Note: the PDK is modified. The flow below ran on IHP SG13G2 with a modified .lib file, in which the cells' delays, pin capacitances and power were randomly rescaled. The results are therefore not those of the original IHP SG13G2. The other PDK files (.lef, .gds, wire RC) are unchanged.

<file path="config.mk">
export PLATFORM = ihp-sg13g2
export DESIGN_NAME = parking_time_log_flat
export DESIGN_NICKNAME = d
export VERILOG_FILES = /design/src/rtl/parking_time_log_if.sv /design/src/rtl/parking_time_log.sv /design/src/flat_wrapper.sv
export SDC_FILE = /design/constraint.sdc
export NUM_CORES = 1
export LEC_CHECK = 0
export BUFFER_PORTS_ARGS = -buffer_cell sg13g2_buf_2
export CORE_MARGIN = 22
export CORE_UTILIZATION = 25
export DETAILED_ROUTE_END_ITERATION = 12
export LIB_FILES = /design/modified/sg13g2_stdcell_typ_1p20V_25C.lib
export PLACE_DENSITY = 0.42
export SLEW_MARGIN = 10
export SYNTH_ARGS = -nofsm -noshare
export SYNTH_HDL_FRONTEND = slang
export SYNTH_SLANG_ARGS = --single-unit
</file>
<file path="constraint.sdc">
create_clock -name clk -period 1.9 [get_ports clk]
set_input_delay 0.38 -clock clk [delete_from_list [all_inputs] [get_ports clk]]
set_output_delay 0.38 -clock clk [all_outputs]
set_load 0.02 [all_outputs]
</file>
<file path="src/rtl/parking_time_log_if.sv">
// Request/response bundle for the parking time logger.
// Master issues entry/exit requests with the timer; slave reports slot state.
interface parking_time_log_if #(
    parameter int TW    = 11,
    parameter int SLOTS = 4,
    parameter int SW    = $clog2(SLOTS)
);
    logic [TW-1:0]    timer;
    logic             entry_valid;
    logic [SW-1:0]    entry_slot;
    logic             exit_valid;
    logic [SW-1:0]    exit_slot;
    logic [SLOTS-1:0] occupied;
    logic [SW:0]      occ_count;
    logic             full;
    logic [TW-1:0]    duration;
    logic             duration_valid;
    logic             err_entry;
    logic             err_exit;

    modport master (
        output timer, entry_valid, entry_slot, exit_valid, exit_slot,
        input  occupied, occ_count, full, duration, duration_valid,
        input  err_entry, err_exit
    );

    modport slave (
        input  timer, entry_valid, entry_slot, exit_valid, exit_slot,
        output occupied, occ_count, full, duration, duration_valid,
        output err_entry, err_exit
    );
endinterface

</file>
<file path="src/rtl/parking_time_log.sv">
// Per-slot entry timestamp log; reports elapsed time on exit.
// All outputs registered, one cycle after the request edge.
module parking_time_log #(
    parameter int TW    = 11,
    parameter int SLOTS = 4,
    parameter int SW    = $clog2(SLOTS)
) (
    input  logic                clk,
    input  logic                reset,
    parking_time_log_if.slave   bus
);
    logic [SLOTS-1:0] occupied_q, occupied_d;
    logic [TW-1:0]    stamp_q [SLOTS];
    logic [TW-1:0]    stamp_d [SLOTS];
    logic [SW:0]      occ_count_q, occ_count_d;
    logic             full_q, full_d;
    logic [TW-1:0]    duration_q, duration_d;
    logic             duration_valid_q, duration_valid_d;
    logic             err_entry_q, err_entry_d;
    logic             err_exit_q, err_exit_d;

    logic entry_in, exit_in, entry_ok, exit_ok;

    assign entry_in = bus.entry_valid &&
                      ({1'b0, bus.entry_slot} < (SW+1)'(SLOTS));
    assign exit_in  = bus.exit_valid &&
                      ({1'b0, bus.exit_slot} < (SW+1)'(SLOTS));

    // Exit is evaluated first so a same-slot entry can re-arm a BUSY slot.
    assign exit_ok  = exit_in && occupied_q[bus.exit_slot];
    assign entry_ok = entry_in &&
                      (!occupied_q[bus.entry_slot] ||
                       (exit_ok && bus.exit_slot == bus.entry_slot));

    always_comb begin
        occupied_d       = occupied_q;
        stamp_d          = stamp_q;
        duration_d       = duration_q;
        duration_valid_d = exit_ok;
        err_entry_d      = bus.entry_valid && !entry_ok;
        err_exit_d       = bus.exit_valid && !exit_ok;
        occ_count_d      = '0;
        if (exit_ok) begin
            occupied_d[bus.exit_slot] = 1'b0;
            duration_d = bus.timer - stamp_q[bus.exit_slot];
        end
        if (entry_ok) begin
            occupied_d[bus.entry_slot] = 1'b1;
            stamp_d[bus.entry_slot]    = bus.timer;
        end
        for (int i = 0; i < SLOTS; i++)
            occ_count_d = occ_count_d + (SW+1)'(occupied_d[i]);
        full_d = (occ_count_d == (SW+1)'(SLOTS));
    end

    always_ff @(posedge clk) begin
        if (!reset) begin
            occupied_q       <= '0;
            stamp_q          <= '{default: '0};
            occ_count_q      <= '0;
            full_q           <= 1'b0;
            duration_q       <= '0;
            duration_valid_q <= 1'b0;
            err_entry_q      <= 1'b0;
            err_exit_q       <= 1'b0;
        end else begin
            occupied_q       <= occupied_d;
            stamp_q          <= stamp_d;
            occ_count_q      <= occ_count_d;
            full_q           <= full_d;
            duration_q       <= duration_d;
            duration_valid_q <= duration_valid_d;
            err_entry_q      <= err_entry_d;
            err_exit_q       <= err_exit_d;
        end
    end

    assign bus.occupied       = occupied_q;
    assign bus.occ_count      = occ_count_q;
    assign bus.full           = full_q;
    assign bus.duration       = duration_q;
    assign bus.duration_valid = duration_valid_q;
    assign bus.err_entry      = err_entry_q;
    assign bus.err_exit       = err_exit_q;
endmodule

</file>
<file path="src/flat_wrapper.sv">
// flat-port wrapper written by rule: the top's interface ports become plain ports
module parking_time_log_flat 
#(
    parameter int TW    = 11,
    parameter int SLOTS = 4,
    parameter int SW    = $clog2(SLOTS)
)
  (clk, reset, bus_timer, bus_entry_valid, bus_entry_slot, bus_exit_valid, bus_exit_slot, bus_occupied, bus_occ_count, bus_full, bus_duration, bus_duration_valid, bus_err_entry, bus_err_exit);
  parking_time_log_if #(.TW(TW), .SLOTS(SLOTS), .SW(SW)) bus_i ();
  input  logic clk;
  input  logic reset;
  input wire logic [$bits(bus_i.timer)-1:0] bus_timer;
  input wire logic [$bits(bus_i.entry_valid)-1:0] bus_entry_valid;
  input wire logic [$bits(bus_i.entry_slot)-1:0] bus_entry_slot;
  input wire logic [$bits(bus_i.exit_valid)-1:0] bus_exit_valid;
  input wire logic [$bits(bus_i.exit_slot)-1:0] bus_exit_slot;
  output wire logic [$bits(bus_i.occupied)-1:0] bus_occupied;
  output wire logic [$bits(bus_i.occ_count)-1:0] bus_occ_count;
  output wire logic [$bits(bus_i.full)-1:0] bus_full;
  output wire logic [$bits(bus_i.duration)-1:0] bus_duration;
  output wire logic [$bits(bus_i.duration_valid)-1:0] bus_duration_valid;
  output wire logic [$bits(bus_i.err_entry)-1:0] bus_err_entry;
  output wire logic [$bits(bus_i.err_exit)-1:0] bus_err_exit;
  assign bus_i.timer = bus_timer;
  assign bus_i.entry_valid = bus_entry_valid;
  assign bus_i.entry_slot = bus_entry_slot;
  assign bus_i.exit_valid = bus_exit_valid;
  assign bus_i.exit_slot = bus_exit_slot;
  assign bus_occupied = bus_i.occupied;
  assign bus_occ_count = bus_i.occ_count;
  assign bus_full = bus_i.full;
  assign bus_duration = bus_i.duration;
  assign bus_duration_valid = bus_i.duration_valid;
  assign bus_err_entry = bus_i.err_entry;
  assign bus_err_exit = bus_i.err_exit;
  parking_time_log #(.TW(TW), .SLOTS(SLOTS), .SW(SW)) u_core (.clk(clk), .reset(reset), .bus(bus_i));
endmodule
</file>
<file path="ihp-sg13g2_excerpts/config.mk">
# From ihp-sg13g2/config.mk (excerpt)
# The design's config.mk overrides what is set with ?=.
export DONT_USE_CELLS += \
sg13g2_lgcp_1 \
sg13g2_sighold \
sg13g2_slgcp_1 \
sg13g2_dfrbp_2
export IO_PLACER_V ?= Metal2
export IO_PLACER_H ?= Metal3
export CORE_MARGIN ?= 17.5
export PLACE_DENSITY ?= 0.65
export MIN_ROUTING_LAYER    ?= Metal2
export MAX_ROUTING_LAYER    ?= Metal5
</file>
<file path="ihp-sg13g2_excerpts/tech.lef">
# From ihp-sg13g2/lef/sg13g2_tech.lef (excerpt)
LAYER Metal2
  TYPE ROUTING ;
  DIRECTION VERTICAL ;
  PITCH 0.48 ;
  WIDTH 0.20 ;
END Metal2
LAYER Metal3
  TYPE ROUTING ;
  DIRECTION HORIZONTAL ;
  PITCH 0.42 ;
  WIDTH 0.20 ;
END Metal3
LAYER Metal4
  TYPE ROUTING ;
  DIRECTION VERTICAL ;
  PITCH 0.48 ;
  WIDTH 0.20 ;
END Metal4
LAYER Metal5
  TYPE ROUTING ;
  DIRECTION HORIZONTAL ;
  PITCH 0.42 ;
  WIDTH 0.20 ;
END Metal5
# From ihp-sg13g2/lef/sg13g2_stdcell.lef (excerpt)
SITE CoreSite
  CLASS CORE ;
  SIZE 0.48 BY 3.78 ;
END CoreSite
</file>
<file path="ihp-sg13g2_excerpts/setRC.tcl">
# From ihp-sg13g2/setRC.tcl (excerpt)
# Resistance in kohm and capacitance in pF, per um of wire. Final timing uses extracted values instead.
set_layer_rc -layer Metal2 -resistance 2.53519E-03 -capacitance 1.69121E-04
set_layer_rc -layer Metal3 -resistance 1.54329E-03 -capacitance 1.82832E-04
set_layer_rc -layer Metal4 -resistance 6.31424E-04 -capacitance 1.66454E-04
set_layer_rc -layer Metal5 -resistance 6.84051E-04 -capacitance 8.57431E-05
set_wire_rc -signal -resistance 2.07259E-03 -capacitance 1.73072E-04
set_wire_rc -clock -resistance 2.48603E-03 -capacitance 1.44812E-04
</file>
<file path="ihp-sg13g2_excerpts/modified/cells.lib">
/* modified .lib: these are not the original PDK's values */
/* Excerpt of the modified library that the flow read. It holds, for a selection of cell families,
   the type with the most instances after synthesis of the first run. It also covers part of the
   worst setup path after synthesis of the first run. Delay tables are given for some arcs of that
   path, cut to the rows and columns near its slews and loads. Where several tables fit an arc's
   edges, the slowest sets its delay; tables that set no delay on this path are left out. Further
   tables are examples, with their first few index points only. Other cells, attributes and tables
   are omitted. */
/* /design/modified/sg13g2_stdcell_typ_1p20V_25C.lib (modified) */
library (sg13g2_stdcell_typ_1p20V_25C) {
  delay_model : table_lookup;
  capacitive_load_unit (1,pf);
  leakage_power_unit : "1pW";
  time_unit : "1ns";
  voltage_unit : "1V";
  nom_voltage : 1.2;
  power_lut_template (POWER_7x7ds1) {
    variable_1 : input_transition_time;
    variable_2 : total_output_net_capacitance;
  }
  lu_table_template (TIMING_DELAY_7x7ds1) {
    variable_1 : input_net_transition;
    variable_2 : total_output_net_capacitance;
  }
  power_lut_template (passive_POWER_7x1ds1) {
    variable_1 : input_transition_time;
  }
  cell (sg13g2_a21oi_1) {
    area : 9.072;
    cell_leakage_power : 72.1205;
    pin (Y) {
      direction : "output";
      function : "!((A1*A2)+B1)";
      internal_power () {
        related_pin : "B1";
        rise_power (POWER_7x7ds1) {
          index_1 ("0.0186, 0.0966, 0.174");
          index_2 ("0.001, 0.0234");
          values ( \
            "0.00141106, 0.0016926", \
            "0.00137366, 0.00153601", \
            "0.00147055, 0.00148784" \
          );
        }
      }
    }
    pin (A1) {
      direction : "input";
      capacitance : 0.00280295;
    }
    pin (A2) {
      direction : "input";
      capacitance : 0.00283603;
    }
    pin (B1) {
      direction : "input";
      capacitance : 0.00267681;
    }
  }
  cell (sg13g2_a21oi_2) {
    area : 14.5152;
    pin (Y) {
      direction : "output";
      function : "!((A1*A2)+B1)";
      timing () {
        related_pin : "A1";
        timing_sense : negative_unate;
        timing_type : combinational;
        cell_rise (TIMING_DELAY_7x7ds1) {
          index_1 ("0.0186, 0.0966, 0.174");
          index_2 ("0.001, 0.0468");
          values ( \
            "0.0286018, 0.119608", \
            "0.0450896, 0.141298", \
            "0.0537605, 0.159474" \
          );
        }
      }
    }
    pin (A1) {
      direction : "input";
      capacitance : 0.00540613;
    }
    pin (A2) {
      direction : "input";
      capacitance : 0.00565466;
    }
    pin (B1) {
      direction : "input";
      capacitance : 0.0052453;
    }
  }
  cell (sg13g2_and2_1) {
    area : 9.072;
    cell_leakage_power : 90.8226;
    pin (X) {
      direction : "output";
      function : "(A*B)";
      timing () {
        related_pin : "A";
        timing_sense : positive_unate;
        timing_type : combinational;
        cell_rise (TIMING_DELAY_7x7ds1) {
          index_1 ("0.0186, 0.0966, 0.174");
          index_2 ("0.001, 0.0234, 0.039");
          values ( \
            "0.0437563, 0.0891541, 0.117998", \
            "0.0650016, 0.111042, 0.139836", \
            "0.0789433, 0.125529, 0.154472" \
          );
        }
      }
    }
    pin (A) {
      direction : "input";
      capacitance : 0.00269511;
    }
    pin (B) {
      direction : "input";
      capacitance : 0.00268829;
    }
  }
  cell (sg13g2_buf_1) {
    area : 7.2576;
    cell_leakage_power : 56.2617;
    pin (X) {
      direction : "output";
      function : "A";
    }
    pin (A) {
      direction : "input";
      capacitance : 0.00185598;
    }
  }
  cell (sg13g2_buf_2) {
    area : 9.072;
    pin (X) {
      direction : "output";
      function : "A";
      timing () {
        related_pin : "A";
        timing_sense : positive_unate;
        timing_type : combinational;
        cell_fall (TIMING_DELAY_7x7ds1) {
          index_1 ("0.0186, 0.0966");
          index_2 ("0.001, 0.0468, 0.078");
          values ( \
            "0.040902, 0.0821206, 0.105663", \
            "0.0652102, 0.1073, 0.130899" \
          );
        }
      }
    }
    pin (A) {
      direction : "input";
      capacitance : 0.00214779;
    }
  }
  cell (sg13g2_dfrbpq_1) {
    area : 48.9888;
    cell_leakage_power : 245.048;
    pin (Q) {
      direction : "output";
      function : "IQ";
      timing () {
        related_pin : "CLK";
        timing_sense : non_unate;
        timing_type : rising_edge;
        cell_rise (TIMING_DELAY_7x7ds1) {
          index_1 ("0.0186, 0.0966, 0.174");
          index_2 ("0.001, 0.0234, 0.039");
          values ( \
            "0.0859716, 0.121856, 0.14568", \
            "0.106636, 0.142836, 0.166724", \
            "0.120754, 0.156888, 0.180769" \
          );
        }
      }
    }
    pin (CLK) {
      direction : "input";
      capacitance : 0.00271429;
      internal_power () {
        rise_power (passive_POWER_7x1ds1) {
          index_1 ("0.0186, 0.0966");
          values ( \
            "0.00905838, 0.00874161" \
          );
        }
      }
    }
    pin (D) {
      direction : "input";
      capacitance : 0.00139123;
    }
    pin (RESET_B) {
      direction : "input";
      capacitance : 0.00498493;
    }
    ff (IQ,IQN) {
      clear : "RESET_B'";
      clocked_on : "CLK";
      next_state : "D";
    }
  }
  cell (sg13g2_inv_1) {
    area : 5.4432;
    cell_leakage_power : 35.2818;
    pin (Y) {
      direction : "output";
      function : "!(A)";
      timing () {
        related_pin : "A";
        timing_sense : negative_unate;
        timing_type : combinational;
        cell_rise (TIMING_DELAY_7x7ds1) {
          index_1 ("0.0186, 0.0966, 0.174");
          index_2 ("0.001, 0.0234, 0.039");
          values ( \
            "0.0160405, 0.0662196, 0.0999469", \
            "0.0310701, 0.0993556, 0.134427", \
            "0.0385783, 0.125603, 0.164765" \
          );
        }
      }
    }
    pin (A) {
      direction : "input";
      capacitance : 0.00223661;
    }
  }
  cell (sg13g2_mux2_1) {
    area : 18.144;
    cell_leakage_power : 108.389;
    pin (X) {
      direction : "output";
      function : "(!S*A0)+(S*A1)";
      internal_power () {
        related_pin : "S";
        rise_power (POWER_7x7ds1) {
          index_1 ("0.0186, 0.0966");
          index_2 ("0.001, 0.0234");
          values ( \
            "0.00680758, 0.00709303", \
            "0.00673907, 0.00701005" \
          );
        }
      }
    }
    pin (A0) {
      direction : "input";
      capacitance : 0.00266933;
    }
    pin (A1) {
      direction : "input";
      capacitance : 0.00276923;
    }
    pin (S) {
      direction : "input";
      capacitance : 0.0048483;
    }
  }
  cell (sg13g2_mux4_1) {
    area : 38.1024;
    pin (X) {
      direction : "output";
      function : "(A0*(!S0*!S1))+(A1*(S0*!S1))+(A2*(!S0*S1))+(A3*(S0*S1))";
      timing () {
        related_pin : "S0";
        timing_sense : negative_unate;
        timing_type : combinational;
        when : "(A2 * !A3 * S1)";
        cell_fall (TIMING_DELAY_7x7ds1) {
          index_1 ("0.0186, 0.0966, 0.174");
          index_2 ("0.001, 0.0234");
          values ( \
            "0.185093, 0.26199", \
            "0.222707, 0.299469", \
            "0.246701, 0.32338" \
          );
        }
      }
    }
    pin (A0) {
      direction : "input";
      capacitance : 0.0026711;
    }
    pin (A1) {
      direction : "input";
      capacitance : 0.00264935;
    }
    pin (A2) {
      direction : "input";
      capacitance : 0.00266981;
    }
    pin (A3) {
      direction : "input";
      capacitance : 0.0027291;
    }
    pin (S0) {
      direction : "input";
      capacitance : 0.00791883;
    }
    pin (S1) {
      direction : "input";
      capacitance : 0.00481733;
    }
  }
  cell (sg13g2_nand2_1) {
    area : 7.2576;
    cell_leakage_power : 30.8733;
    pin (Y) {
      direction : "output";
      function : "!(A*B)";
    }
    pin (A) {
      direction : "input";
      capacitance : 0.00334768;
    }
    pin (B) {
      direction : "input";
      capacitance : 0.00345462;
    }
  }
  cell (sg13g2_nand3_1) {
    area : 9.072;
    pin (Y) {
      direction : "output";
      function : "!(A*B*C)";
      timing () {
        related_pin : "B";
        timing_sense : negative_unate;
        timing_type : combinational;
        cell_rise (TIMING_DELAY_7x7ds1) {
          index_1 ("0.0186, 0.0966");
          index_2 ("0.001, 0.0234");
          values ( \
            "0.0186084, 0.05865", \
            "0.0359396, 0.0859465" \
          );
        }
      }
    }
    pin (A) {
      direction : "input";
      capacitance : 0.00334053;
    }
    pin (B) {
      direction : "input";
      capacitance : 0.00349101;
    }
    pin (C) {
      direction : "input";
      capacitance : 0.00345584;
    }
  }
  cell (sg13g2_nand4_1) {
    area : 10.8864;
    pin (Y) {
      direction : "output";
      function : "!(A*B*C*D)";
      timing () {
        related_pin : "B";
        timing_sense : negative_unate;
        timing_type : combinational;
        cell_fall (TIMING_DELAY_7x7ds1) {
          index_1 ("0.0966, 0.174, 0.3294, 0.6408");
          index_2 ("0.001, 0.0234, 0.039");
          values ( \
            "0.0611758, 0.177172, 0.25462", \
            "0.0727877, 0.196305, 0.274323", \
            "0.0895658, 0.231102, 0.312376", \
            "0.11318, 0.288849, 0.379692" \
          );
        }
      }
    }
    pin (A) {
      direction : "input";
      capacitance : 0.00333039;
    }
    pin (B) {
      direction : "input";
      capacitance : 0.00349199;
    }
    pin (C) {
      direction : "input";
      capacitance : 0.00351372;
    }
    pin (D) {
      direction : "input";
      capacitance : 0.00347923;
    }
  }
  cell (sg13g2_nor2_1) {
    area : 7.2576;
    cell_leakage_power : 54.7295;
    pin (Y) {
      direction : "output";
      function : "!(A+B)";
    }
    pin (A) {
      direction : "input";
      capacitance : 0.00301027;
    }
    pin (B) {
      direction : "input";
      capacitance : 0.00288987;
    }
  }
  cell (sg13g2_nor4_1) {
    area : 10.8864;
    pin (Y) {
      direction : "output";
      function : "!(A+B+C+D)";
      timing () {
        related_pin : "C";
        timing_sense : negative_unate;
        timing_type : combinational;
        cell_rise (TIMING_DELAY_7x7ds1) {
          index_1 ("0.0186, 0.0966");
          index_2 ("0.001, 0.0234, 0.039");
          values ( \
            "0.0624841, 0.233311, 0.35063", \
            "0.0778022, 0.249848, 0.367574" \
          );
        }
      }
    }
    pin (A) {
      direction : "input";
      capacitance : 0.00295688;
    }
    pin (B) {
      direction : "input";
      capacitance : 0.00297297;
    }
    pin (C) {
      direction : "input";
      capacitance : 0.00294261;
    }
    pin (D) {
      direction : "input";
      capacitance : 0.00280426;
    }
  }
  cell (sg13g2_o21ai_1) {
    area : 9.072;
    cell_leakage_power : 62.0536;
    pin (Y) {
      direction : "output";
      function : "!((A1+A2)*B1)";
      timing () {
        related_pin : "A1";
        timing_sense : negative_unate;
        timing_type : combinational;
        cell_rise (TIMING_DELAY_7x7ds1) {
          index_1 ("0.0186, 0.0966, 0.174");
          index_2 ("0.001, 0.0234");
          values ( \
            "0.0614942, 0.205737", \
            "0.0877204, 0.235549", \
            "0.104773, 0.261064" \
          );
        }
      }
    }
    pin (A1) {
      direction : "input";
      capacitance : 0.00340527;
    }
    pin (A2) {
      direction : "input";
      capacitance : 0.00337401;
    }
    pin (B1) {
      direction : "input";
      capacitance : 0.00324173;
    }
  }
  cell (sg13g2_or2_1) {
    area : 9.072;
    cell_leakage_power : 66.6391;
    pin (X) {
      direction : "output";
      function : "(A+B)";
      timing () {
        related_pin : "A";
        timing_sense : positive_unate;
        timing_type : combinational;
        cell_rise (TIMING_DELAY_7x7ds1) {
          index_1 ("0.0186, 0.0966");
          index_2 ("0.001, 0.0234, 0.039");
          values ( \
            "0.0417114, 0.0905323, 0.122673", \
            "0.0692125, 0.118421, 0.1506" \
          );
        }
      }
    }
    pin (A) {
      direction : "input";
      capacitance : 0.00192563;
    }
    pin (B) {
      direction : "input";
      capacitance : 0.00179175;
    }
  }
  cell (sg13g2_tiehi) {
    area : 7.2576;
    cell_leakage_power : 28.4524;
    pin (L_HI) {
      direction : "output";
      function : "1";
    }
  }
  cell (sg13g2_xnor2_1) {
    area : 14.5152;
    cell_leakage_power : 120.756;
    pin (Y) {
      direction : "output";
      function : "!(A^B)";
      timing () {
        related_pin : "A";
        timing_sense : non_unate;
        timing_type : combinational;
        cell_rise (TIMING_DELAY_7x7ds1) {
          index_1 ("0.0186, 0.0966, 0.174");
          index_2 ("0.001, 0.0234, 0.039");
          values ( \
            "0.0386212, 0.132355, 0.196206", \
            "0.0581758, 0.155194, 0.219304", \
            "0.0703235, 0.174921, 0.239585" \
          );
        }
      }
    }
    pin (A) {
      direction : "input";
      capacitance : 0.00528448;
    }
    pin (B) {
      direction : "input";
      capacitance : 0.00478301;
    }
  }
}
</file>
Results with the modified .lib:
# Cells and area after synthesis of the first run, for the excerpt's cell types

Instances and area:

| cell type                     | count | total area (µm²) |
|---|---|---|
| dfrbpq_1                      | 65    | 3184.3 |
| nor2_1                        | 37    | 268.5 |
| a21oi_1                       | 33    | 299.4 |
| nand2_1                       | 33    | 239.5 |
| and2_1                        | 31    | 281.2 |
| mux2_1                        | 26    | 471.7 |
| buf_1                         | 25    | 181.4 |
| xnor2_1                       | 20    | 290.3 |
| o21ai_1                       | 17    | 154.2 |
| inv_1                         | 14    | 76.2 |
| mux4_1                        | 13    | 495.3 |
| or2_1                         | 12    | 108.9 |
| nand4_1                       | 4     | 43.5 |
| nor4_1                        | 4     | 43.5 |
| buf_2                         | 4     | 36.3 |
| nand3_1                       | 4     | 36.3 |
| a21oi_2                       | 2     | 29.0 |
| tiehi                         | 1     | 7.3 |
| types not in the excerpt (16) | 38    | 500.6 |
| total                         | 383   | 6747.6 |

# Cell delays on the worst setup path before layout of the first run

OpenSTA, ideal clock, no wires.

Kind: input port to flip-flop
Arrival at the input port: 0.3800 ns

Arcs:

| cell type | arc   | edges      | slew at the input (ns) | load capacitance (pF) | arc delay (ns) |
|---|---|---|---|---|---|
| buf_16    | A->X  | rise->rise | 0.0000                 | 0.0736                | 0.0411 |
| mux4_1    | S0->X | rise->fall | 0.0210                 | 0.0134                | 0.2288 |
| nand2b_2  | B->Y  | fall->rise | 0.0667                 | 0.0082                | 0.0279 |
| a221oi_1  | B2->Y | rise->fall | 0.0227                 | 0.0093                | 0.0581 |
| o21ai_1   | A1->Y | fall->rise | 0.0681                 | 0.0173                | 0.1847 |
| nand4_1   | B->Y  | rise->fall | 0.1883                 | 0.0034                | 0.0876 |
| nand3_1   | B->Y  | fall->rise | 0.0630                 | 0.0082                | 0.0431 |
| a22oi_1   | A1->Y | rise->fall | 0.0362                 | 0.0021                | 0.0378 |
| buf_2     | A->X  | fall->fall | 0.0318                 | 0.0161                | 0.0586 |
| nor4_1    | C->Y  | fall->rise | 0.0254                 | 0.0056                | 0.0992 |
| nor4_2    | A->Y  | rise->fall | 0.1025                 | 0.0055                | 0.0448 |
| a21oi_2   | A1->Y | fall->rise | 0.0287                 | 0.0014                | 0.0315 |

Data arrival time: 1.3233 ns
Required time: 1.8352 ns
Slack: 0.5119 ns

Results with the modified .lib:
==> summary.txt, run 1 <==
Outcome
  • Status: finished, violations left
  • Failing checks: fanout limit

Critical path
  • Path type of the worst setup path: input pin to flop
  • Slowest-stage cell, CP: mux4_1
  • Most common cell on crit path: o21ai_1
  • Crit path DAT: 1.68 ns
  • Crit path launch type: input pin
  • Largest fanout on the critical path: 6
  • Worst path cell trace: buf_2 -> buf_1 -> mux4_1 -> or2_1 -> a21oi_1 -> o21ai_1 -> o21ai_1 -> or3_1 -> a22oi_1 -> and4_1 -> nor4_2 -> a21oi_2
  • Slowest stage delay, CP: 0.31 ns
  • Setup crit end kind: flop
  • Critical path required time: 2.01 ns

Clock tree
  • H-tree depth: 4
  • Worst-Skew Late Latency: 0.17 ns
  • Post-CTS Setup Repair Bufs: 0
  • CTS tree: built
  • PostCTS Resize Cnt: 0
  • CTS buffer count: 17
  • Clock transition at path regs: 0.02 ns
  • Clk sinks: 65
  • CTS Hold Bufs: 0
  • CTS Buffer Depth: 2
  • Root buffer cell: buf_8

Detailed routing
  • Starting DRT DRC Count: 115
  • Via count: 2,859
  • Antenna viol nets, final: 0
  • Drt first pass iters: 4
  • DR top layer: Metal4
  • Residual DRC: 0
  • Avg Vias per Cell: 5.56
  • Metal3 routed WL: 6370 um
  • Wl on Metal2: 7200 um
  • WL Metal4: 117 um
  • Post-DR wirelength/cell: 26.6 um
  • WL final: 13,700 um

Floorplanning
  • # IOs: 41
  • Die area: 43,400 um2
  • Starting density of the core: 25.3%
  • Die H: 208 um
  • FP Rows: 43
  • Core area: 26,700 um2
  • # Taps: 0
  • Chip width: 208 um

Power and ir drop
  • Lkg Pwr: 580 nW
  • Switch Pwr: 0.000667 W
  • Logic pwr share: 7.4%
  • Pwr/cell area: 439 nW/um2
  • Internal power: 0.00303 W
  • Flop pwr share: 43.1%
  • Clock share of power: 49.5%
  • Max VDD drop: 0.00523 V
  • Switching Share: 18.0%

Timing
  • Post-route setup TNS: 0 ns
  • Min cycle time layout: 1.57 ns
  • Least-Margin Pin Slew: 0.217 ns
  • Hold Vio Cnt, Final: 0
  • Slew headroom: 91.4%
  • Final worst-path cycle share: 82.6%
  • Pins over their fanout limit: 1
  • Max-slew violations: 0
  • Max Freq: 637 MHz
  • RSZ-0062 raised after global routing: no
  • Final setup violation count: 0
  • Post-route clock skew: 0.00955 ns

Layout
  • Total Nets Final: 520
  • Share of cells above drive strength 1: 15.8%
  • Fillcell total: 1,791
  • ANT cells: 0
  • Finished Core Util: 31.6%
  • Area grow syn2layout: 25.0%
  • Post-route cell area: 8430 um2
  • Most frequent cells in the layout: 65 x dfrbpq_1, 65 x tiehi, 41 x buf_2

Place
  • Gpl congestion: 0.486
  • Port-buffer cells: 40
  • Placed instance area: 7460 um2
  • Post-DP HPWL: 10,400 um

Yosys
  • Synth cell types: 34
  • Syn Inst Count: 383
  • Synthesized cell area: 6750 um2
  • Synthesized area per cell: 17.6 um2
  • Seq/Total Area, Yosys: 47.2%
  • Yosys warns: 1
  • Seq cells post-synth: 65

GRT
  • Grt total ovfl: 0
  • Pin count of the biggest net entering global routing: 17
  • Initial antenna violation count: 0
  • Vias in the first global route: 3,117
  • First-pass GRT wire length: 21,300 um
  • Gr usage total: 4.55%

Flow run
  • Max_cap viols: 0

Min path
  • Worst Hold Class: flop to flop
state kept, by name, summed over array words and instances, names as in the netlist:
| register | count |
|---|---|
| u_core.bus.duration | 11 |
| u_core.bus.occ_count | 2 |
| u_core.bus.duration_valid | 1 |
| u_core.bus.occupied | 4 |
| u_core.bus.err_entry | 1 |
| u_core.stamp_q | 44 |
| u_core.bus.full | 1 |
| u_core.bus.err_exit | 1 |
through the flow:
step                      std cells  setup slack (ns)  hold WS, ns  total power, W
final                           514             0.330        0.158         0.00370
after global routing            514             0.241        0.171         0.00385
after CTS                       514             0.327        0.160         0.00375
after detailed placement        482             0.148        0.158         0.00188
after global placement          482             0.170        0.156         0.00188
after floorplan                 447             0.512        0.154         0.00180
cells in the mapped netlist:
| cell type | number | area, um2 |
|---|---|---|
| dfrbpq_1 | 65 | 3180 |
| nor2_1 | 37 | 269 |
| a21oi_1 | 33 | 299 |
| nand2_1 | 33 | 240 |
| and2_1 | 31 | 281 |
| mux2_1 | 26 | 472 |
| buf_1 | 25 | 181 |
| xnor2_1 | 20 | 290 |
| o21ai_1 | 17 | 154 |
| inv_1 | 14 | 76.2 |
| mux4_1 | 13 | 495 |
| or2_1 | 12 | 109 |
| a221oi_1 | 6 | 87.1 |
| nor2b_1 | 5 | 45.4 |
| a22oi_1 | 4 | 43.4 |
| buf_2 | 4 | 36.3 |
| nand2b_1 | 4 | 36.3 |
| nand3_1 | 4 | 36.3 |
| nand4_1 | 4 | 43.5 |
| nor4_1 | 4 | 43.5 |
| nand2_2 | 3 | 32.7 |
| nor3_1 | 3 | 27.2 |
| a21oi_2 | 2 | 29.0 |
| and3_1 | 2 | 25.4 |
| and4_1 | 2 | 29.0 |
| buf_4 | 2 | 29.0 |
| buf_16 | 1 | 45.4 |
| buf_8 | 1 | 23.6 |
| nand2b_2 | 1 | 14.5 |
| nor2b_2 | 1 | 12.7 |
| nor4_2 | 1 | 21.8 |
| or3_1 | 1 | 12.7 |
| tiehi | 1 | 7.26 |
| xor2_1 | 1 | 14.5 |
cell type report:
| cell class | instances | area, um2 | share of cell area [%] |
|---|---|---|---|
| clock buffers | 32 | 967 | 11.5 |
| inverters | 14 | 76.2 | 0.904 |
| multi-input cells | 270 | 3160 | 37.5 |
| flip-flops and latches | 65 | 3180 | 37.8 |
| tie cells | 65 | 472 | 5.60 |
| repair buffers | 68 | 568 | 6.74 |
power groups by stage:
stage	registers, W	logic (W)	clock network, W
global route	0.00160	0.000309	0.00194
detailed placement	0.00160	0.000275	0
floorplan	0.00161	0.000197	0
global placement	0.00160	0.000275	0
CTS	0.00160	0.000277	0.00187
finish	0.00159	0.000274	0.00183
critical path: cells and delay by family:
| family | cells | cell delay (ns) |
|---|---|---|
| AND/OR/NAND/NOR | 4 | 0.37 |
| AO/OA/AOI/OAI | 5 | 0.37 |
| multiplexers | 1 | 0.31 |
| buffers and inverters | 2 | 0.25 |
cells by family (layout without fill, tap and decap cells):
group / count (synthesis) / count (layout) / synth area share (%)
XOR/XNOR: 21 / 21 / 4.52
other: 1 / 65 / 0.108
AND/OR/NAND/NOR: 148 / 148 / 19.0
AO/OA/AOI/OAI: 62 / 62 / 9.09
flip-flops: 65 / 65 / 47.2
buffers and inverters: 47 / 114 / 5.81
multiplexers: 39 / 39 / 14.3
metal layers:
layer	global-route usage [%]	up-vias
Metal1	-	1554
Metal2	10.7	1278
Metal3	7.76	27
Metal4	0	0
Metal5	0	-
path summary, 6_finish.rpt:
check / slack (ns) / from / cells past startpoint / to
worst max-delay path: 0.33 / bus_exit_slot[0] / 12 / u_core.bus.duration[10]
worst min-delay path: 0.16 / u_core.bus.duration[7] / 2 / u_core.bus.duration[7]
worst max register to register: 0.67 / u_core.bus.occupied[0] / 7 / u_core.stamp_q[35]
worst min register to register: 0.16 / u_core.bus.duration[7] / 2 / u_core.bus.duration[7]
Note: power is estimated with default switching activity, not from simulation.
==> run 2: changes to the inputs <==
==> constraint.sdc (replaced) <==
create_clock -name clk -period 1.6 [get_ports clk]
set_input_delay 0.32 -clock clk [delete_from_list [all_inputs] [get_ports clk]]
set_output_delay 0.32 -clock clk [all_outputs]
set_load 0.02 [all_outputs]
Results with the modified .lib:
==> summary.txt, run 2 (same netlist as run 1, synthesis figures left out) <==
Place
  • Port-buffer cells: 40
  • Post-DP HPWL: 10,700 um
  • Placed instance area: 7600 um2
  • Gpl congestion: 0.485

Detailed routing
  • Avg Vias per Cell: 5.44
  • WL final: 13,900 um
  • Drt first pass iters: 4
  • Residual DRC: 0
  • Antenna viol nets, final: 0
  • Post-DR wirelength/cell: 26.2 um
  • Via count: 2,889
  • Starting DRT DRC Count: 81

Clock tree
  • Post-CTS Setup Repair Bufs: 0
  • Clock transition at path regs: 0.02 ns
  • CTS Hold Bufs: 0
  • Root buffer cell: buf_8
  • PostCTS Resize Cnt: 0
  • CTS buffer count: 17
  • H-tree depth: 4
  • Clk sinks: 65
  • CTS tree: built
  • Worst-Skew Late Latency: 0.17 ns
  • CTS Buffer Depth: 2

Critical path
  • Crit path launch type: input pin
  • Critical path required time: 1.70 ns
  • Largest fanout on the critical path: 5
  • Setup crit end kind: flop
  • Path type of the worst setup path: input pin to flop
  • Crit path DAT: 1.48 ns

Floorplanning
  • Die area: 43,400 um2
  • Core area: 26,700 um2
  • Die H: 208 um
  • FP Rows: 43
  • # Taps: 0
  • # IOs: 41
  • Starting density of the core: 25.3%
  • Chip width: 208 um

GRT
  • Initial antenna violation count: 0
  • First-pass GRT wire length: 21,500 um
  • Pin count of the biggest net entering global routing: 17
  • Gr usage total: 4.58%
  • Vias in the first global route: 3,140
  • Grt total ovfl: 0

Timing
  • Final worst-path cycle share: 86.1%
  • Max Freq: 726 MHz
  • Max-slew violations: 0
  • Post-route setup TNS: 0 ns
  • Pins over their fanout limit: 1
  • Least-Margin Pin Slew: 0.188 ns
  • Min cycle time layout: 1.38 ns
  • Slew headroom: 92.5%
  • Post-route clock skew: 0.00294 ns
  • RSZ-0062 raised after global routing: no
  • Final setup violation count: 0
  • Hold Vio Cnt, Final: 0

Layout
  • Area grow syn2layout: 27.0%
  • Most frequent cells in the layout: 65 x dfrbpq_1, 65 x tiehi, 48 x buf_2
  • Total Nets Final: 537
  • Share of cells above drive strength 1: 16.6%
  • ANT cells: 0
  • Largest register by flop count: u_core.stamp_q
  • Largest register FFs: 44
  • Finished Core Util: 32.1%
  • Post-route cell area: 8570 um2

Power and ir drop
  • Total Power: 0.00442 W
  • Lkg Pwr: 576 nW
  • Max VDD drop: 0.0147 V
  • Pwr/cell area: 515 nW/um2

Flow run
  • Max_cap viols: 0

Min path
  • Worst Hold Class: flop to flop

Outcome
  • Failing checks: fanout limit
  • Status: finished, violations left
run 2: changes by cell type in the layout (fill, tap and decap cells not counted):
cell	previous run	this run
buf_1	27	37
buf_2	41	48
run 2: area by class of cell:
class / instances / area [um2]
clock buffers: 32 / 967
fillers: 1804 / 18100
inverters: 14 / 76.2
multi-input cells: 270 / 3160
flip-flops and latches: 65 / 3180
tie cells: 65 / 472
repair buffers: 85 / 704
run 2: path summary, 6_finish.rpt:
kind / from / slack, ns / depth (start not counted) / to
hold / removal: u_core.bus.duration[1] / 0.16 / 2 / u_core.bus.duration[1]
setup / recovery: bus_exit_slot[0] / 0.22 / 12 / u_core.bus.duration[10]
setup reg to reg: u_core.stamp_q[0] / 0.45 / 10 / u_core.bus.duration[10]
hold reg to reg: u_core.bus.duration[1] / 0.16 / 2 / u_core.bus.duration[1]
run 2: per-stage QoR:
| step | worst slack [ns] | std cells | hold slack, ns |
|---|---|---|---|
| after floorplan | 0.272 | 447 | 0.154 |
| after global placement | 0.0623 | 499 | 0.159 |
| after CTS | 0.218 | 531 | 0.161 |
| final | 0.223 | 531 | 0.159 |
| after detailed placement | 0.0263 | 499 | 0.159 |
| after global routing | 0.125 | 531 | 0.169 |
run 2: layer usage:
layer,wire [um],track usage (%),up-vias
Metal5,0,0,-
Metal4,46,0,0
Metal3,6420,7.84,14
Metal2,7440,10.8,1288
Metal1,-,-,1587
run 2: critical path: stages:
cell     delay, ns
buf_2         0.08
buf_2         0.12
mux4_1        0.27
a22oi_1       0.07
and3_1        0.09
o21ai_1       0.05
o21ai_1       0.10
or3_1         0.07
a22oi_1       0.09
nor4_1        0.13
nor4_2        0.05
a21oi_2       0.04
run 2: report_power, final:
part / total, W / switching (W) / internal [W]
Combinational: 0.000332 / 0.000196 / 0.000136
Clock: 0.00219 / 0.000590 / 0.00160
Sequential: 0.00189 / 0.0000210 / 0.00187
==> run 3: changes to the inputs <==
--- a/config.mk
+++ b/config.mk
@@ -11,7 +11,7 @@
 export DETAILED_ROUTE_END_ITERATION = 12
 export LIB_FILES = /design/modified/sg13g2_stdcell_typ_1p20V_25C.lib
 export PLACE_DENSITY = 0.42
-export SLEW_MARGIN = 10
+export SETUP_SLACK_MARGIN = 0.3
 export SYNTH_ARGS = -nofsm -noshare
 export SYNTH_HDL_FRONTEND = slang
 export SYNTH_SLANG_ARGS = --single-unit
Results with the modified .lib:
==> summary.txt, run 3 (same netlist as run 1, synthesis figures left out) <==
Floorplanning
  • # IOs: 41
  • FP Rows: 43
  • Die area: 43,400 um2
  • Die H: 208 um
  • Chip width: 208 um
  • # Taps: 0
  • Starting density of the core: 25.3%
  • Core area: 26,700 um2

Detailed routing
  • Starting DRT DRC Count: 130
  • Avg Vias per Cell: 5.44
  • Via count: 2,929
  • Residual DRC: 0
  • Drt first pass iters: 4
  • Antenna viol nets, final: 0
  • Post-DR wirelength/cell: 25.2 um
  • WL final: 13,600 um

Critical path
  • Crit path launch type: input pin
  • Buffers & Inverters on Critical Path: 3
  • Critical path required time: 1.71 ns
  • Critical path's top delay family: simple AND/OR/NAND/NOR gates
  • Slowest-stage cell, CP: mux4_1
  • FF-to-FF Start: u_core.stamp_q[11]
  • R2R Path End: u_core.bus.duration[10]
  • Path type of the worst setup path: input pin to flop
  • Slowest stage delay, CP: 0.21 ns
  • R2R Setup Slk: 0.48 ns
  • FF-to-FF path depth: 11
  • Worst path cell trace: buf_16 -> buf_2 -> mux4_1 -> nor2b_2 -> a21oi_2 -> o21ai_1 -> o21ai_1 -> or3_1 -> a22oi_1 -> buf_4 -> and4_1 -> nor4_2 -> a21oi_2
  • Crit path DAT: 1.36 ns
  • Largest fanout on the critical path: 7
  • Setup crit end kind: flop

Min path
  • Hold path cells: 2
  • Hold Path Origin: u_core.bus.duration[7]
  • Hold EP: u_core.bus.duration[7]
  • Worst Hold Class: flop to flop

Layout
  • Area grow syn2layout: 30.0%
  • Most frequent cells in the layout: 65 x dfrbpq_1, 65 x tiehi, 48 x buf_2
  • Total Nets Final: 544
  • Finished Core Util: 32.9%
  • Share of cells above drive strength 1: 18.4%
  • ANT cells: 0
  • Largest register FFs: 44
  • Fillcell total: 1,755
  • Largest register by flop count: u_core.stamp_q

Place
  • Port-buffer cells: 40
  • Post-DP HPWL: 10,200 um
  • Gpl congestion: 0.489

Clock tree
  • CTS buffer count: 17
  • Clock transition at path regs: 0.02 ns
  • CTS tree: built
  • CTS Buffer Depth: 2
  • H-tree depth: 4
  • Root buffer cell: buf_8
  • Clk sinks: 65
  • Worst-Skew Late Latency: 0.17 ns

Outcome
  • Status: finished, violations left
  • Failing checks: fanout limit

Timing
  • Post-route clock skew: 0.00341 ns
  • Min cycle time layout: 1.25 ns
  • Least-Margin Pin Slew: 0.207 ns
  • Pins over their fanout limit: 1
  • Slew headroom: 91.8%
  • Max Freq: 800 MHz
  • Post-route setup TNS: 0 ns
  • Final setup violation count: 0
  • Max-slew violations: 0
  • Final worst-path cycle share: 78.2%
  • Hold Vio Cnt, Final: 0
  • RSZ-0062 raised after global routing: no

Power and ir drop
  • Pwr/cell area: 506 nW/um2
  • Lkg Pwr: 575 nW
  • Total Power: 0.00444 W
  • Max VDD drop: 0.00822 V

GRT
  • Grt total ovfl: 0
  • Pin count of the biggest net entering global routing: 17
  • Gr usage total: 4.45%
  • First-pass GRT wire length: 20,800 um
  • Vias in the first global route: 3,090
  • Initial antenna violation count: 0

Flow run
  • Max_cap viols: 0
[run 3: area by class of cell]
class	count	area, um2	area share, %
repair buffers	92	878	10.0
tie cells	65	472	5.38
multi-input cells	270	3190	36.4
flip-flops and latches	65	3180	36.3
clock buffers	32	967	11.0
inverters	14	76.2	0.869
[run 3: metrics by stage]
| stage | hold slack (ns) | instance area, um2 | setup WS (ns) | cells |
|---|---|---|---|---|
| floorplan | 0.154 | 7230 | 0.286 | 447 |
| global placement | 0.157 | 7560 | 0.0347 | 491 |
| detailed placement | 0.158 | 7560 | 0.0325 | 491 |
| CTS | 0.161 | 8560 | 0.304 | 526 |
| global route | 0.166 | 8770 | 0.283 | 538 |
| finish | 0.159 | 8770 | 0.349 | 538 |
[run 3: routing by layer]
| layer | routed length [um] | part of all wire (%) | GRT usage [%] |
|---|---|---|---|
| Metal5 | 12 | 0.088 | 0 |
| Metal4 | 89 | 0.66 | 0 |
| Metal3 | 6580 | 48 | 7.85 |
| Metal2 | 6900 | 51 | 10.2 |
[run 3: worst max-delay path by stage]
stage | cells past startpoint | slack (ns) | end | startpoint
2_1_floorplan | 12 | 0.29 | u_core.bus.duration[10] | bus_exit_slot[0]
3_3_place_gp | 12 | 0.03 | u_core.bus.duration[10] | bus_exit_slot[0]
3_5_place_dp | 12 | 0.03 | u_core.bus.duration[10] | bus_exit_slot[0]
4_1_cts | 13 | 0.30 | u_core.bus.duration[10] | bus_exit_slot[0]
5_1_grt | 14 | 0.28 | u_core.bus.duration[10] | bus_exit_slot[0]
6_report | 13 | 0.35 | u_core.bus.duration[10] | bus_exit_slot[0]
[run 3: where the power goes]
| group | switching, W | internal (W) |
|---|---|---|
| Sequential | 0.0000202 | 0.00187 |
| Clock | 0.000594 | 0.00160 |
| Combinational | 0.000199 | 0.000150 |
[run 3: worst register-to-register path, delay by kind of cell, from the launching register on]
kind / cells / stage delay, ns
flops: 1 / 0.10
buf+inv: 1 / 0.06
mux: 1 / 0.22
compound gates: 5 / 0.38
simple gates: 4 / 0.30
[run 3: repair_timing]
action                     CTS  global route
pin swaps                    4            11
resized for setup            3            13
gates cloned                 0             0
hold buffers                 0             0
setup endpoints to repair    3            33
setup buffers                3            12
